<file path="src/rtl/id_fwd_stage.sv">
// Instruction-decode stage: field extraction, operand forwarding, load-use stall, registered ID/EX.
// Define ID_BRANCH_RESOLVE_EN to resolve branches/jumps here and redirect fetch.
module id_fwd_stage #(
    parameter int unsigned DATA_W    = 32,
    parameter int unsigned ADDR_W    = 32,
    parameter int unsigned FWD_PORTS = 4,
    parameter int unsigned CNT_W     = 16,
    parameter int unsigned SEL_W     = $clog2(FWD_PORTS)
) (
    input  logic                        clk,
    input  logic                        rst_n,
    input  logic                        in_valid,
    output logic                        in_ready,
    input  logic [ADDR_W-1:0]           inst_addr,
    input  logic [31:0]                 inst,
    input  logic                        reg_rt,
    input  logic                        jump,
    input  logic                        branch,
    input  logic                        branch_ne,
    input  logic                        sext_signed,
    input  logic                        uses_rt,
    input  logic [FWD_PORTS*DATA_W-1:0] fwd_data_a,
    input  logic [FWD_PORTS*DATA_W-1:0] fwd_data_b,
    input  logic [SEL_W-1:0]            fwd_sel_a,
    input  logic [SEL_W-1:0]            fwd_sel_b,
    input  logic                        ex_load_pending,
    input  logic [4:0]                  ex_load_rd,
    input  logic                        flush,
    output logic                        out_valid,
    input  logic                        out_ready,
    output logic [5:0]                  opcode,
    output logic [5:0]                  func,
    output logic [4:0]                  rs,
    output logic [4:0]                  rt,
    output logic [4:0]                  reg_des,
    output logic [DATA_W-1:0]           imm_ext,
    output logic [DATA_W-1:0]           op1,
    output logic [DATA_W-1:0]           op2,
    output logic                        redirect_valid,
    output logic [ADDR_W-1:0]           redirect_addr,
    output logic [CNT_W-1:0]            stall_cnt
);

    localparam logic [1:0] StRun = 2'd0;
    localparam logic [1:0] StHaz = 2'd1;
`ifdef ID_BRANCH_RESOLVE_EN
    localparam logic [1:0] StRdr = 2'd2;
`endif

    logic [1:0]        state_q, state_d;
    logic              hazard, accept, in_rdr;
    logic [DATA_W-1:0] op_a_sel, op_b_sel, imm_d;

    assign hazard = in_valid & ex_load_pending & (ex_load_rd != 5'd0) &
                    ((ex_load_rd == inst[25:21]) | (uses_rt & (ex_load_rd == inst[20:16])));

    assign in_ready = in_rdr | (!flush & !hazard & (!out_valid | out_ready));
    // Beats arriving in RDR are wrong-path and are swallowed, never accepted.
    assign accept   = in_valid & in_ready & !in_rdr;

    assign imm_d = sext_signed ? DATA_W'($signed(inst[15:0])) : DATA_W'(inst[15:0]);

    // Out-of-range selects fall back to the register-file slot.
    always_comb begin
        op_a_sel = fwd_data_a[DATA_W-1:0];
        op_b_sel = fwd_data_b[DATA_W-1:0];
        for (int i = 1; i < int'(FWD_PORTS); i++) begin
            if (int'(fwd_sel_a) == i) op_a_sel = fwd_data_a[i*DATA_W +: DATA_W];
            if (int'(fwd_sel_b) == i) op_b_sel = fwd_data_b[i*DATA_W +: DATA_W];
        end
    end

`ifdef ID_BRANCH_RESOLVE_EN
    logic              taken, redirect_fire;
    logic [ADDR_W-1:0] pc4, jump_tgt, br_tgt;

    assign in_rdr        = (state_q == StRdr);
    assign pc4           = inst_addr + ADDR_W'(4);
    assign jump_tgt      = (pc4 & ~ADDR_W'(28'hFFF_FFFF)) | ADDR_W'({inst[25:0], 2'b00});
    assign br_tgt        = pc4 + ADDR_W'($signed({inst[15:0], 2'b00}));
    assign taken         = jump | (branch & ((op_a_sel == op_b_sel) ^ branch_ne));
    assign redirect_fire = accept & taken;

    always_ff @(posedge clk or negedge rst_n) begin
        if (!rst_n) begin
            redirect_valid <= 1'b0;
            redirect_addr  <= '0;
        end else begin
            redirect_valid <= redirect_fire;
            if (redirect_fire) redirect_addr <= jump ? jump_tgt : br_tgt;
        end
    end
`else
    logic unused_branch_inputs;

    assign in_rdr               = 1'b0;
    assign redirect_valid       = 1'b0;
    assign redirect_addr        = '0;
    assign unused_branch_inputs = ^{jump, branch, branch_ne, inst_addr};
`endif

    always_comb begin
        state_d = StRun;
        if (flush) begin
            state_d = StRun;
        end else if (accept) begin
`ifdef ID_BRANCH_RESOLVE_EN
            state_d = redirect_fire ? StRdr : StRun;
`else
            state_d = StRun;
`endif
        end else if (in_rdr) begin
            state_d = StRun;
        end else begin
            state_d = hazard ? StHaz : StRun;
        end
    end

    always_ff @(posedge clk or negedge rst_n) begin
        if (!rst_n) begin
            state_q   <= StRun;
            out_valid <= 1'b0;
            opcode    <= '0;
            func      <= '0;
            rs        <= '0;
            rt        <= '0;
            reg_des   <= '0;
            imm_ext   <= '0;
            op1       <= '0;
            op2       <= '0;
            stall_cnt <= '0;
        end else begin
            state_q <= state_d;
            if (state_d == StHaz && stall_cnt != {CNT_W{1'b1}}) stall_cnt <= stall_cnt + 1'b1;
            if (flush) begin
                out_valid <= 1'b0;
            end else if (accept) begin
                out_valid <= 1'b1;
                opcode    <= inst[31:26];
                func      <= inst[5:0];
                rs        <= inst[25:21];
                rt        <= inst[20:16];
                reg_des   <= reg_rt ? inst[20:16] : inst[15:11];
                imm_ext   <= imm_d;
                op1       <= op_a_sel;
                op2       <= op_b_sel;
            end else if (out_ready) begin
                out_valid <= 1'b0;
            end
        end
    end

endmodule

</file>
<file path="config.mk">
export PLATFORM = ihp-sg13g2
export DESIGN_NAME = id_fwd_stage
export DESIGN_NICKNAME = d
export VERILOG_FILES = /design/src/rtl/id_fwd_stage.sv
export SDC_FILE = /design/constraint.sdc
export NUM_CORES = 1
export LEC_CHECK = 0
export ABC_AREA = 1
export BUFFER_PORTS_ARGS = -buffer_cell sg13g2_buf_1
export CAP_MARGIN = 20
export CORE_ASPECT_RATIO = 0.7
export CORE_MARGIN = 24
export CORE_UTILIZATION = 46
export DETAILED_ROUTE_END_ITERATION = 6
export GPL_ROUTABILITY_DRIVEN = 0
export GPL_TIMING_DRIVEN = 0
export PLACE_DENSITY_LB_ADDON = 0.08
export SKIP_CTS_REPAIR_TIMING = 1
export SYNTH_ARGS = -nofsm -noshare
export SYNTH_HDL_FRONTEND = slang
export SYNTH_SLANG_ARGS = --single-unit
</file>
<file path="constraint.sdc">
create_clock -name clk -period 1.9 [get_ports clk]
set_input_delay 0.475 -clock clk [delete_from_list [all_inputs] [get_ports clk]]
set_output_delay 0.475 -clock clk [all_outputs]
set_load 0.01 [all_outputs]
</file>
# --- Word level (Yosys, flattened, before mapping) ---
# Cells that the tools add are included.
totals:
  mem_bits_ro: 0
  latch_bits: 0
  inputBits: 341
  ramBits: 0
  elab_cells: 52
  register_bits: 140
  out_inout_bits: 174
  mem_count: 0
classes:
  order_cmp: 0
  n_mux: 14
  n_div: 0
  bitwise: 10
  shift: 0
  eq_ne: 10
  n_addsub: 1
  reduce_logical: 7
  mul: 0
ops:
  columns: ["op", "count"]
  rows:
  - ["two-way mux 32 bit", 7]
  - ["adder 16 x 1 -> 16 bit, second input constant", 1]
  - ["!= test 16 bit, second input constant", 1]
  - ["== test 5 bit", 2]
  - ["== test 2 bit, second input constant", 4]
  - ["bitwise AND 1 bit", 7]
  - ["== test 2 x 1 -> 1 bit, second input constant", 3]
  - ["two-way mux 1 bit", 6]
  - ["two-way mux 5 bit", 1]
  - ["nonzero test 5 bit", 1]
  - ["zero test 1 bit", 3]
  - ["nonzero test 3 bit", 1]
  - ["bitwise OR 1 bit", 2]
  - ["AND reduction 2 bit", 1]
  - ["logical AND 1 bit", 1]
  - ["inverter 1 bit", 1]

# --- Depth between registers and ports, before layout ---
# Gate-level depths: netlist of run 1.
logic_depth:
  depth_word: 12
  mapped_depth: 12
  mapped_depth_nobuf: 11

# --- Worst setup path after synthesis of run 1 ---
# No wires, ideal clock.
synth_path:
  kind: "input-to-reg"
  startpoint: "in inst[18]"
  endpoint: "reg opcode[4]"
  path_stages: 10
  setup_ps: 122
  t_arrival_ps: 1544
  n_path_buf: 3
  path_slack_ps: 234
  cell_sequence: "xnor2_1 -> nand4_1 -> nor3_1 -> o21ai_1 -> and2_1 -> nand2_1 -> buf_1 -> buf_1 -> buf_1 -> mux2_1"
synth_via:
  elab_chain_cells: 9
synth_rtl:
  columns: ["item", "line_no", "source"]
  rows:
  - ["from (decl)", "15", "input logic [31:0] inst,"]
  - ["== test 5 bit", "55", "((ex_load_rd == inst[25:21]) | (uses_rt & (ex_load_rd == inst[20:16])));"]
  - ["bitwise AND 1 bit", "55", null]
  - ["bitwise OR 1 bit", "55", null]
  - ["bitwise AND 1 bit", "54", "assign hazard = in_valid & ex_load_pending & (ex_load_rd != 5'd0) &"]
  - ["zero test 1 bit", "57", "assign in_ready = in_rdr | (!flush & !hazard & (!out_valid | out_ready));"]
  - ["bitwise AND 1 bit (2 in series)", "57", null]
  - ["net in_ready", "13", "output logic in_ready,"]
  - ["bitwise AND 1 bit", "59", "assign accept = in_valid & in_ready & !in_rdr;"]
  - ["AND reduction 2 bit (no source line)", null, null]
  - ["to (signal assigned)", "139", "opcode <= inst[31:26];"]
  - ["to (decl)", "31", "output logic [5:0] opcode,"]
# The timed path passes the listed nets, and every way through them passes these cells.
# A chain may end at the register's enable or synchronous reset.

# --- Final worst setup path of run 1 ---
layout_path:
  startpoint: "reg stall_cnt[0]"
  endpoint: "reg stall_cnt[12]"
layout_via:
  elab_chain_cells: 2
  elab_cells_between_ends: 3
layout_rtl:
  columns: ["item", "line_no", "source"]
  rows:
  - ["from (decl)", "41", "output logic [CNT_W-1:0] stall_cnt"]
  - ["from (signal assigned)", "134", "if (state_d == StHaz && stall_cnt != {CNT_W{1'b1}}) stall_cnt <= stall_cnt + 1'b1;"]
  - ["branches (longest 2 deep; another with adder 16 x 1 -> 16 bit)", null, null]
# Several ways; the timed one is not identified.

==> results.md, run 1 <==
* Power share of the combinational group at 15.6%
* Placed insts at 1437
* Clock power share at 39.3%
* Number of nets in the layout at 1842
* Starting Density at 46.94%
* Worst path buffer plus inverter count at 4
* Total track usage at 12.08%
* Initial DRC Count at approximately 280
* Final antenna-violating net count at 0
* Synth Instances at 880
* Max-slew headroom at 88.54%
* Status: finished with violations
* Ports at around 520
* Leak Pwr at 711.3 nW
* Sw power at 1.892 mW
* CTS buffer count at slightly below 50
* Post-synth cell types at 23
* Final Hold Vio Count at 0
* Congestion Overflow GR at 0
* Delay-heaviest family, CP: simple AND/OR/NAND/NOR gates
* Core box area at 28460 um2
* First-pass GRT wire length at 63960 um
* Clock tree buffer depth at 3
* Fill cell count at 1440
* Syn_area_per_cell at around 15 um2
* Skew-Pair Late Insertion Delay at 370 ps
* Proportion of layout cells with a drive suffix above 1 at between 6 and 7%
* Peak VDD IR at 0.009706 V
* Vias in the first global route at 8412
* N_diodes at 0
* H-tree levels at 5
* Max Cap Viol at 0
* Clk slew on worst S/H paths at 20 ps
* Least-Margin Pin Slew at ~290 ps
* DR DRC count at 0
* Fin crit period at 1853 ps
* Chip width at 251.7 um
* Startpoint types: register
* Drt pass-1 iters at 4
* Fin. max-slew vios at 0
* Area of the multi-input gates at around 6500 um2
* Ys Warns at 1
* Register area at around 5800 um2
* Arrival @ worst endpoint at 2090 ps
* Core Util, Final at between 60% and 70%
* Worst hold path class: reg -> reg
* Post-Layout Cell Count at 1508
* Root Buffer: buf_8
* Routed WL at 45800 um
* HPWL reported at the end of detailed placement at around 40000 um
* CP max stage cell: dfrbpq_2
* Vias per inst at 5.292
* Peak Freq at about 0.54 GHz
* Switching share of power at 21.24%
* Crit Path Max Fanout at 8
* Site row count at 37
* # port buffers at 445
* Max incr delay on CP at 210 ps
* Wirelength per Cell at 30.37 um
* Die area at 47970 um2
* WP data required at 2140 ps
* Vert. Die Dim at roughly 190 um
* Flops & latches, synth at 119
* Mapped cell area at between 10000 and 15000 um2
* CTS sink count at 119
* TritonCTS clock tree: built
* # Taps at 0
* CP endpoint kind: register
* Most used cell, CP: nand2_2
* P per Cell Area at 465.5 nW/um2
* Initial antenna violation count at 0
* Synth-to-layout area growth at 43.24%
* Seq pwr share at 45.1%
* Period utilization at between 90% and 100%
* Vias at 7980
* Setup violations, final at 0
* Crit path cell chain: nand2_2, nor3_2, nand4_1, nor3_2, nand3_1, buf_4, nor3_2, nand3_1, buf_4, nand2_2, buf_8, buf_4, nand2_2, nand2_2
* Clock Skew at between 10 and 15 ps
* Max-fanout violation count at 1
* Post-synthesis sequential area ratio at 43.63%
* Setup CP Type: reg -> reg
* Pin count of the biggest net entering global routing at 17
* Violated checks: fanout limit
* Pint at ~7 mW
[power by group through the flow]
stage / Clock, mW / Combinational [mW] / Sequential (mW)
5_1_grt: 3.66 / 1.53 / 4.05
3_3_place_gp: 0 / 1.32 / 4.06
2_1_floorplan: 0 / 0.595 / 4.11
6_report: 3.50 / 1.39 / 4.02
4_1_cts: 3.52 / 1.39 / 4.02
3_5_place_dp: 0 / 1.38 / 4.04
[routing by layer]
metal	global-route usage (%)	wire, um	vias up	part of all wire (%)
Metal1	-	-	4214	-
Metal2	27.85	22720	3585	50
Metal3	21.09	22080	181	48
Metal4	0	1002	0	2.2
Metal5	0	0	-	0
[flip-flops by register name (all words and copies together), names as in the netlist]
name,count
imm_ext,12
rs,5
reg_des,5
func,5
op1,32
rt,5
out_valid,1
opcode,6
stall_cnt,16
op2,32
[Yosys cell counts]
library cell	count	share of area, %
o21ai_1	147	10
dfrbpq_1	119	44
buf_1	110	6.0
nand2_1	103	5.6
mux2_1	92	12
nor2_1	74	4.0
nand2b_1	66	4.5
a21o_1	64	6.1
inv_1	25	1.0
nand2_2	22	1.8
nand3_1	20	1.4
xnor2_1	7	0.76
xor2_1	7	0.76
a21oi_1	5	0.34
nor2b_1	5	0.34
buf_4	3	0.33
nor3_2	3	0.37
nand4_1	2	0.16
nor3_1	2	0.14
and2_1	1	0.068
buf_8	1	0.18
nor4_1	1	0.081
tielo	1	0.054
[final cells by class]
type,count,area share [%]
multi-input cells,621,34.08
flip-flops and latches,119,30.48
repair buffers,538,20.83
clock buffers,49,7.859
plain buffers,114,4.532
tie cells,33,1.251
inverters,25,0.7110
clock inverters,9,0.2560
[placed cells by master (no fill, tap or decap), drive strengths merged]
cell    count
nand2     125
a21o       64
nor3        5
xnor2       7
nor4        1
o21ai     147
nand2b     66
and2        1
nor2       74
xor2        7
nor2b       5
dfrbpq    119
a21oi       5
buf       701
inv        34
nand3      20
nand4       2
tielo      33
mux2       92
[per-stage QoR]
stage	total power [mW]	setup TNS (ps)	hold slack [ps]	area, um2	setup WS, ps
2_1_floorplan	4.703	0	293.3	13590	234.2
3_3_place_gp	5.378	-224480	276.0	16820	-1738
3_5_place_dp	5.415	-38980	280.4	17400	-548.2
4_1_cts	8.919	-9224	256.2	18960	-384.2
5_1_grt	9.242	-226.8	262.6	19140	-51.83
6_report	8.909	0	282.9	19140	46.80
[cells by family after synthesis]
| logic type | synth area share [%] |
|---|---|
| mux | 12.49 |
| compound gates | 16.40 |
| simple gates | 18.40 |
| flops | 43.63 |
| xor+xnor | 1.521 |
| other cells | 0.05432 |
| buf+inv | 7.496 |
[path summary, 6_finish.rpt]
path | startpoint | to | slack (ps) | cells past startpoint
worst max register to register | stall_cnt[0]$_DFFE_PN0P_ | stall_cnt[12]$_DFFE_PN0P_ | 50 | 14
min in group asynchronous | rst_n | op1[17]$_DFFE_PN0P_ | 480 | 2
max in group asynchronous | rst_n | imm_ext[9]$_DFFE_PN0P_ | 730 | 5
worst min register to register | op1[31]$_DFFE_PN0P_ | op1[31]$_DFFE_PN0P_ | 280 | 2
worst min-delay path | op1[31]$_DFFE_PN0P_ | op1[31]$_DFFE_PN0P_ | 280 | 2
worst max-delay path | stall_cnt[0]$_DFFE_PN0P_ | stall_cnt[12]$_DFFE_PN0P_ | 50 | 14
[worst register-to-register path, delay by kind of cell (launching register included)]
kind	cells	stage delay, ps
buffers and inverters	4	440
flip-flops	1	210
AND/OR/NAND/NOR	10	1080
No activity file was read; power rests on OpenSTA's default activity.
==> run 2: changes to the inputs <==
--- a/config.mk
+++ b/config.mk
@@ -5,12 +5,11 @@
 export SDC_FILE = /design/constraint.sdc
 export NUM_CORES = 1
 export LEC_CHECK = 0
-export ABC_AREA = 1
 export BUFFER_PORTS_ARGS = -buffer_cell sg13g2_buf_1
 export CAP_MARGIN = 20
 export CORE_ASPECT_RATIO = 0.7
 export CORE_MARGIN = 24
-export CORE_UTILIZATION = 46
+export CORE_UTILIZATION = 44
 export DETAILED_ROUTE_END_ITERATION = 6
 export GPL_ROUTABILITY_DRIVEN = 0
 export GPL_TIMING_DRIVEN = 0
==> run 2 against run 1 <==
The flow still finishes with violations (fanout limit). Register-to-register slack improved by 160 ps. Area after synthesis fell by 8.4%. Global-route usage down 1.2 points. Largest power group unchanged.
==> results.md, run 2 <==
* Pin count of the biggest net entering global routing at 17 (unchanged)
* Hold_sp: stall_cnt[10]$_DFFE_PN0P_ (was op1[31]$_DFFE_PN0P_)
* CP endpoint kind: register (unchanged)
* Initial DRC Count at 218 (was 279)
* Congestion Overflow GR at 0 (unchanged)
* Die area at 46390 um2 (was 47970 um2)
* Initial antenna violation count at 0 (unchanged)
* Number of nets in the layout at 1370 (was 1842)
* Most frequent cells in the layout: buf_1 (539), dfrbpq_1 (119), mux2_1 (106) (was buf_1 (631), o21ai_1 (147), dfrbpq_1 (117))
* Max-slew headroom at 83.65% (was 88.54%)
* Synth area leader: dfrbpq_1 (unchanged)
* WP data required at 2140 ps (about the same)
* TritonCTS clock tree: built (unchanged)
* Synth top area cells: dfrbpq_1 (48%), mux4_1 (20%), mux2_1 (16%) (was dfrbpq_1 (44%), mux2_1 (12%), o21ai_1 (10%))
* Top cells by count, synth: dfrbpq_1 (119), mux2_1 (106), mux4_1 (64), buf_1 (57), xor2_1 (16) (was o21ai_1 (147), dfrbpq_1 (119), buf_1 (110), nand2_1 (103), mux2_1 (92))
* CTS sink count at 119 (unchanged)
* Biggest regs: op1: 32 flops, op2: 32 flops, stall_cnt: 16 flops (unchanged)
* CTS buffer count at 49 (unchanged)
* H-tree levels at 5 (unchanged)
* Skew-Pair Late Insertion Delay at 360 ps (was 370 ps)
* RSZ-0062 raised after global routing: no
* P per Cell Area at 511.0 nW/um2 (was 465.5 nW/um2)
* Least-Margin Pin Slew at 409.9 ps (was 287.3 ps)
* Final total power at 9.011 mW (was 8.909 mW)
* Wirelength per Cell at 38.32 um (was 30.37 um)
* # Taps at 0 (unchanged)
* Metal4 WL at 415 um (was 1002 um)
* Vias in the first global route at 6386 (was 8412)
* Post-synth cell types at 34 (was 23)
* Max-fanout violation count at 1 (unchanged)
* Worst r2r src: stall_cnt[0]$_DFFE_PN0P_ (unchanged)
* Violated checks: fanout limit (unchanged)
* Site row count at 36 (was 37)
* Total track usage at 10.91% (was 12.08%)
* Worst hold path class: reg -> reg (unchanged)
* Vert. Die Dim at 187.5 um (was 190.6 um)
* Status: finished with violations (unchanged)
* Final Hold Vio Count at 0 (unchanged)
* Max Cap Viol at 0 (unchanged)
* Ports at 515 (unchanged)
* Vias per inst at 5.486 (was 5.292)
* First-pass GRT wire length at 55430 um (was 63960 um)
* Chip width at 247.4 um (was 251.7 um)
* Synth Instances at 454 (was 880)
* Wl on Metal2 at 21080 um (was 22720 um)
* Setup_tns at 0 ps (unchanged)
* Clock tree buffer depth at 3 (unchanged)
* Clk slew on worst S/H paths at 20 ps (about the same)
* Peak VDD IR at 0.008420 V (was 0.009706 V)
* Arrival @ worst endpoint at 2040 ps (was 2090 ps)
* Period utilization at 94.83% (was 97.54%)
* Flops & latches, synth at 119 (unchanged)
* Top-count cell post-synth: dfrbpq_1 (was o21ai_1)
* Synth-to-layout area growth at 44.07% (was 43.24%)
* Vias at 5683 (was 7980)
* Peak Freq at 0.5550 GHz (was 0.5396 GHz)
* Final hold slack at 294.6 ps (was 282.9 ps)
* Primary FF master, synth: dfrbpq_1 (unchanged)
* Root Buffer: buf_8 (unchanged)
* Setup CP Type: in -> reg (was reg -> reg)
* Crit path from: inst[18] (was stall_cnt[0]$_DFFE_PN0P_)
* Fill cell count at 1277 (was 1440)
* Drt pass-1 iters at 4 (unchanged)
* Fin crit period at 1802 ps (was 1853 ps)
* Proportion of layout cells with a drive suffix above 1 at 8.205% (was 6.432%)
* Ys Warns at 1 (unchanged)
* Clock Skew at 5.614 ps (was 10.86 ps)
* Post-synthesis sequential area ratio at 47.63% (was 43.63%)
* Core box area at 27110 um2 (was 28460 um2)
* Syn_area_per_cell at 26.96 um2 (was 15.18 um2)
* Crit Path Max Fanout at 8 (unchanged)
* Final antenna-violating net count at 0 (unchanged)
* HPWL reported at the end of detailed placement at 34360 um (was 39540 um)
* Setup violations, final at 0 (unchanged)
* N_diodes at 0 (unchanged)
* Area of the multi-input gates at 5251 um2 (was 6523 um2)
* Register area at 5830 um2 (was 5833 um2)
* # port buffers at 441 (was 445)
* Starting Density at 45.15% (was 46.94%)
* Share of the synthesized area in the top cell type at 47.63% (was 43.63%)
* Mapped cell area at 12240 um2 (was 13360 um2)
* Routed WL at 39700 um (was 45800 um)
* Commonest non-fill, non-tap cell in the layout: buf_1 (unchanged)
* Leak Pwr at 738.8 nW (was 711.3 nW)
* Fin. max-slew vios at 0 (unchanged)
* DR DRC count at 0 (unchanged)
* Startpoint types: primary input (was register)
* Metal3 wire length at 18200 um (was 22080 um)
[run 2: changes by cell type in the layout (fill, tap and decap cells not counted), sizes merged, moves of 16 or more]
cell    before  now
nand2      125    4
nand2b      66    4
nor2        74    7
o21ai      147    0
mux2        92  108
mux4         0   64
nand3       20    4
a21o        64    1
inv         34   16
buf        701  615
[run 2: worst paths after layout]
kind	endpoint	slack, ps	depth (start not counted)
min reg2reg	stall_cnt[10]$_DFFE_PN0P_	290	1
min in group asynchronous	stall_cnt[9]$_DFFE_PN0P_	500	2
max in group asynchronous	op1[8]$_DFFE_PN0P_	610	5
max reg2reg	stall_cnt[6]$_DFFE_PN0P_	210	10
min	stall_cnt[10]$_DFFE_PN0P_	290	1
max	op2[13]$_DFFE_PN0P_	100	12
[run 2: report_power, final]
group          total (mW)  switching (mW)  internal (mW)
sequential           4.10           0.159           3.94
combinational        1.44           0.673          0.766
clock                3.48           0.972           2.50
total                9.01            1.80           7.21
[run 2: cell families after synthesis]
group                  share of synthesized area [%]
AO/OA/AOI/OAI                                 0.2665
XOR/XNOR                                       2.846
buffers and inverters                          9.413
flip-flops                                     47.63
multiplexers                                   35.96
other                                        0.05929
AND/OR/NAND/NOR                                3.825
[run 2: per-layer routing]
| metal | part of all wire, % | global-route usage [%] | up-vias |
|---|---|---|---|
| Metal5 | 0 | 0 | - |
| Metal4 | 1.0 | 0.07373 | 0 |
| Metal3 | 46 | 17.88 | 76 |
| Metal2 | 53 | 26.54 | 2666 |
| Metal1 | - | - | 2941 |
[run 2: critical path, stage by stage]
cell,delay (ps)
buf_1,110
xor2_1,140
nor4_2,60
a22oi_1,140
nor2_2,90
nor3_2,120
buf_8,110
buf_16,70
buf_4,200
buf_16,120
buf_1,190
mux2_1,210
[run 2: final cells by class]
cell class	count	area share, %
plain buffers	84	6.317
clock buffers	49	8.530
tie cells	33	1.358
multi-input cells	243	29.78
clock inverters	9	0.2778
repair buffers	492	20.47
flip-flops and latches	119	33.06
inverters	7	0.2161
[run 2: per-stage QoR]
| stage | setup slack, ps | std cells | instance area (um2) | utilization (%) |
|---|---|---|---|---|
| after detailed placement | -964.4 | 973 | 16010 | 59.05 |
| after floorplan | 330.2 | 486 | 12470 | - |
| after global routing | 7.388 | 1036 | 17630 | 65.05 |
| after global placement | -1537 | 927 | 15670 | 57.82 |
| after CTS | -583.1 | 1031 | 17560 | 64.78 |
| final | 98.27 | 1036 | 17630 | 65.05 |
==> run 3: changes to the inputs <==
--- a/config.mk
+++ b/config.mk
@@ -5,12 +5,12 @@
 export SDC_FILE = /design/constraint.sdc
 export NUM_CORES = 1
 export LEC_CHECK = 0
-export BUFFER_PORTS_ARGS = -buffer_cell sg13g2_buf_1
 export CAP_MARGIN = 20
 export CORE_ASPECT_RATIO = 0.7
 export CORE_MARGIN = 24
-export CORE_UTILIZATION = 44
+export CORE_UTILIZATION = 55
 export DETAILED_ROUTE_END_ITERATION = 6
+export DONT_BUFFER_PORTS = 1
 export GPL_ROUTABILITY_DRIVEN = 0
 export GPL_TIMING_DRIVEN = 0
 export PLACE_DENSITY_LB_ADDON = 0.08
==> run 3 against run 2 <==
The flow still finishes with violations (fanout limit). Cell count decreased by 45%. Clock power about the same. Combinational power decreased by 47%. Non-clock buffer count fell by 462. Clock-buffer cell count is the same. Hold slack lost 130 ps. Critical path type unchanged. Critical endpoint is now imm_ext[8]$_DFFE_PN0P_. Largest cell class unchanged. Largest power group unchanged.
==> results.md, run 3 (synthesis results as in run 2) <==
* # Taps at 0 (unchanged)
* Root Buffer: buf_8 (unchanged)
* Max-slew headroom at 84.33% (was 83.65%)
* CTS buffer count at 49 (unchanged)
* Pin count of the biggest net entering global routing at 120 (was 17)
* HPWL reported at the end of detailed placement at 29240 um (was 34360 um)
* DR DRC count at 0 (unchanged)
* Place WS at -751.2 ps (was -964.4 ps)
* Vias in the first global route at 4631 (was 6386)
* Setup CP Type: in -> reg (unchanged)
* Status: finished with violations (unchanged)
* Chip width at 226.3 um (was 247.4 um)
* Drt pass-1 iters at 4 (unchanged)
* Clock Skew at 9.219 ps (was 5.614 ps)
* CP endpoint kind: register (unchanged)
* Worst hold path class: in -> reg (was reg -> reg)
* Routed WL at 34560 um (was 39700 um)
* Ports at 515 (unchanged)
* Number of nets in the layout at 908 (was 1370)
* Crit Path Max Fanout at 8 (unchanged)
* Final total power at 8.575 mW (was 9.011 mW)
* Fin crit period at 1745 ps (was 1802 ps)
* Starting Density at 56.82% (was 45.15%)
* Initial antenna violation count at 0 (unchanged)
* H-tree levels at 5 (unchanged)
* Vias per inst at 7.294 (was 5.486)
* Site row count at 32 (was 36)
* Fin. max-slew vios at 0 (unchanged)
* Leak Pwr at 590.2 nW (was 738.8 nW)
* Fill cell count at 907 (was 1277)
* Clock tree buffer depth at 3 (unchanged)
* Period utilization at 91.84% (was 94.83%)
* Setup WS post-layout at 155.0 ps (was 98.27 ps)
* Biggest regs: op1: 32 flops, op2: 32 flops, stall_cnt: 16 flops (unchanged)
* RSZ-0062 raised after global routing: no (unchanged)
* Max Cap Viol at 0 (unchanged)
* Startpoint types: primary input (unchanged)
* Max-fanout violation count at 1 (unchanged)
* Congestion Overflow GR at 0 (unchanged)
* Clk slew on worst S/H paths at 20 ps (about the same)
* Hold path depth at 1 (unchanged)
* Reg2reg path depth at 10 (unchanged)
* WP data required at 2140 ps (about the same)
* Core Util, Final at 66.23% (was 65.05%)
* Commonest non-fill, non-tap cell in the layout: dfrbpq_1 (was buf_1)
* Final Hold Vio Count at 0 (unchanged)
* Peak VDD IR at 0.008255 V (was 0.008420 V)
* Final antenna-violating net count at 0 (unchanged)
* Peak Freq at 0.5731 GHz (was 0.5550 GHz)
* P per Cell Area at 601.1 nW/um2 (was 511.0 nW/um2)
* Violated checks: fanout limit (unchanged)
* First-pass GRT wire length at 46490 um (was 55430 um)
* Proportion of layout cells with a drive suffix above 1 at 13.41% (was 8.205%)
* Total track usage at 11.21% (was 10.91%)
* Initial DRC Count at 225 (was 218)
* Die area at 39110 um2 (was 46390 um2)
* Setup_tns at 0 ps (unchanged)
* Least-Margin Pin Slew at 392.9 ps (was 409.9 ps)
* Vias at 4187 (was 5683)
* Synth-to-layout area growth at 16.56% (was 44.07%)
* Final hold slack at 161.5 ps (was 294.6 ps)
* Most frequent cells in the layout: dfrbpq_1 (119), mux2_1 (106), buf_1 (85) (was buf_1 (539), dfrbpq_1 (119), mux2_1 (106))
* Setup violations, final at 0 (unchanged)
* Arrival @ worst endpoint at 1990 ps (was 2040 ps)
* Wirelength per Cell at 60.21 um (was 38.32 um)
* TritonCTS clock tree: built (unchanged)
* Skew-Pair Late Insertion Delay at 360 ps (about the same)
* Vert. Die Dim at 172.8 um (was 187.5 um)
* Core box area at 21540 um2 (was 27110 um2)
* N_diodes at 0 (unchanged)
* CTS sink count at 119 (unchanged)
* # port buffers at 0 (was 441)
-- run 3: per-layer routing --
layer	global-route usage, %	routed length, um	part of all wire, %
Metal5	0.2830	220	0.64
Metal4	0.3417	666	1.9
Metal3	18.57	15810	46
Metal2	26.39	17860	52
-- run 3: cell type report --
cell class	instances	area (um2)	share of cell area (%)
plain buffers	84	1114	7.809
clock buffers	49	1504	10.54
clock inverters	9	48.99	0.3434
inverters	7	38.10	0.2671
multi-input cells	243	5251	36.81
flip-flops and latches	119	5830	40.86
tie cells	33	239.5	1.679
repair buffers	30	241.3	1.691
-- run 3: final timing paths --
kind | from | to | slack [ps]
hold reg to reg | stall_cnt[6]$_DFFE_PN0P_ | stall_cnt[6]$_DFFE_PN0P_ | 330
max in group asynchronous | rst_n | op1[21]$_DFFE_PN0P_ | 1520
min in group asynchronous | rst_n | stall_cnt[9]$_DFFE_PN0P_ | 220
hold / removal | flush | out_valid$_DFFE_PN0P_ | 160
setup reg to reg | stall_cnt[2]$_DFFE_PN0P_ | stall_cnt[2]$_DFFE_PN0P_ | 190
setup / recovery | inst[23] | imm_ext[8]$_DFFE_PN0P_ | 150
-- run 3: where the power goes --
part / total, mW / switching [mW] / internal, mW
combinational: 0.761 / 0.253 / 0.508
sequential: 4.33 / 0.393 / 3.94
clock: 3.48 / 0.976 / 2.50
-- run 3: through the flow --
step	std cells	cell area [um2]
floorplan	486	12470
global placement	486	12470
detailed placement	507	12620
CTS	565	14180
global route	574	14270
finish	574	14270
-- run 3: critical path, stage by stage --
cell and delay, ps:
xor2_1 110, nor3_1 70, a22oi_1 160, nor2_2 100
nor3_2 120, buf_8 110, buf_16 70, buf_4 190
buf_16 120, buf_1 240, mux2_1 220
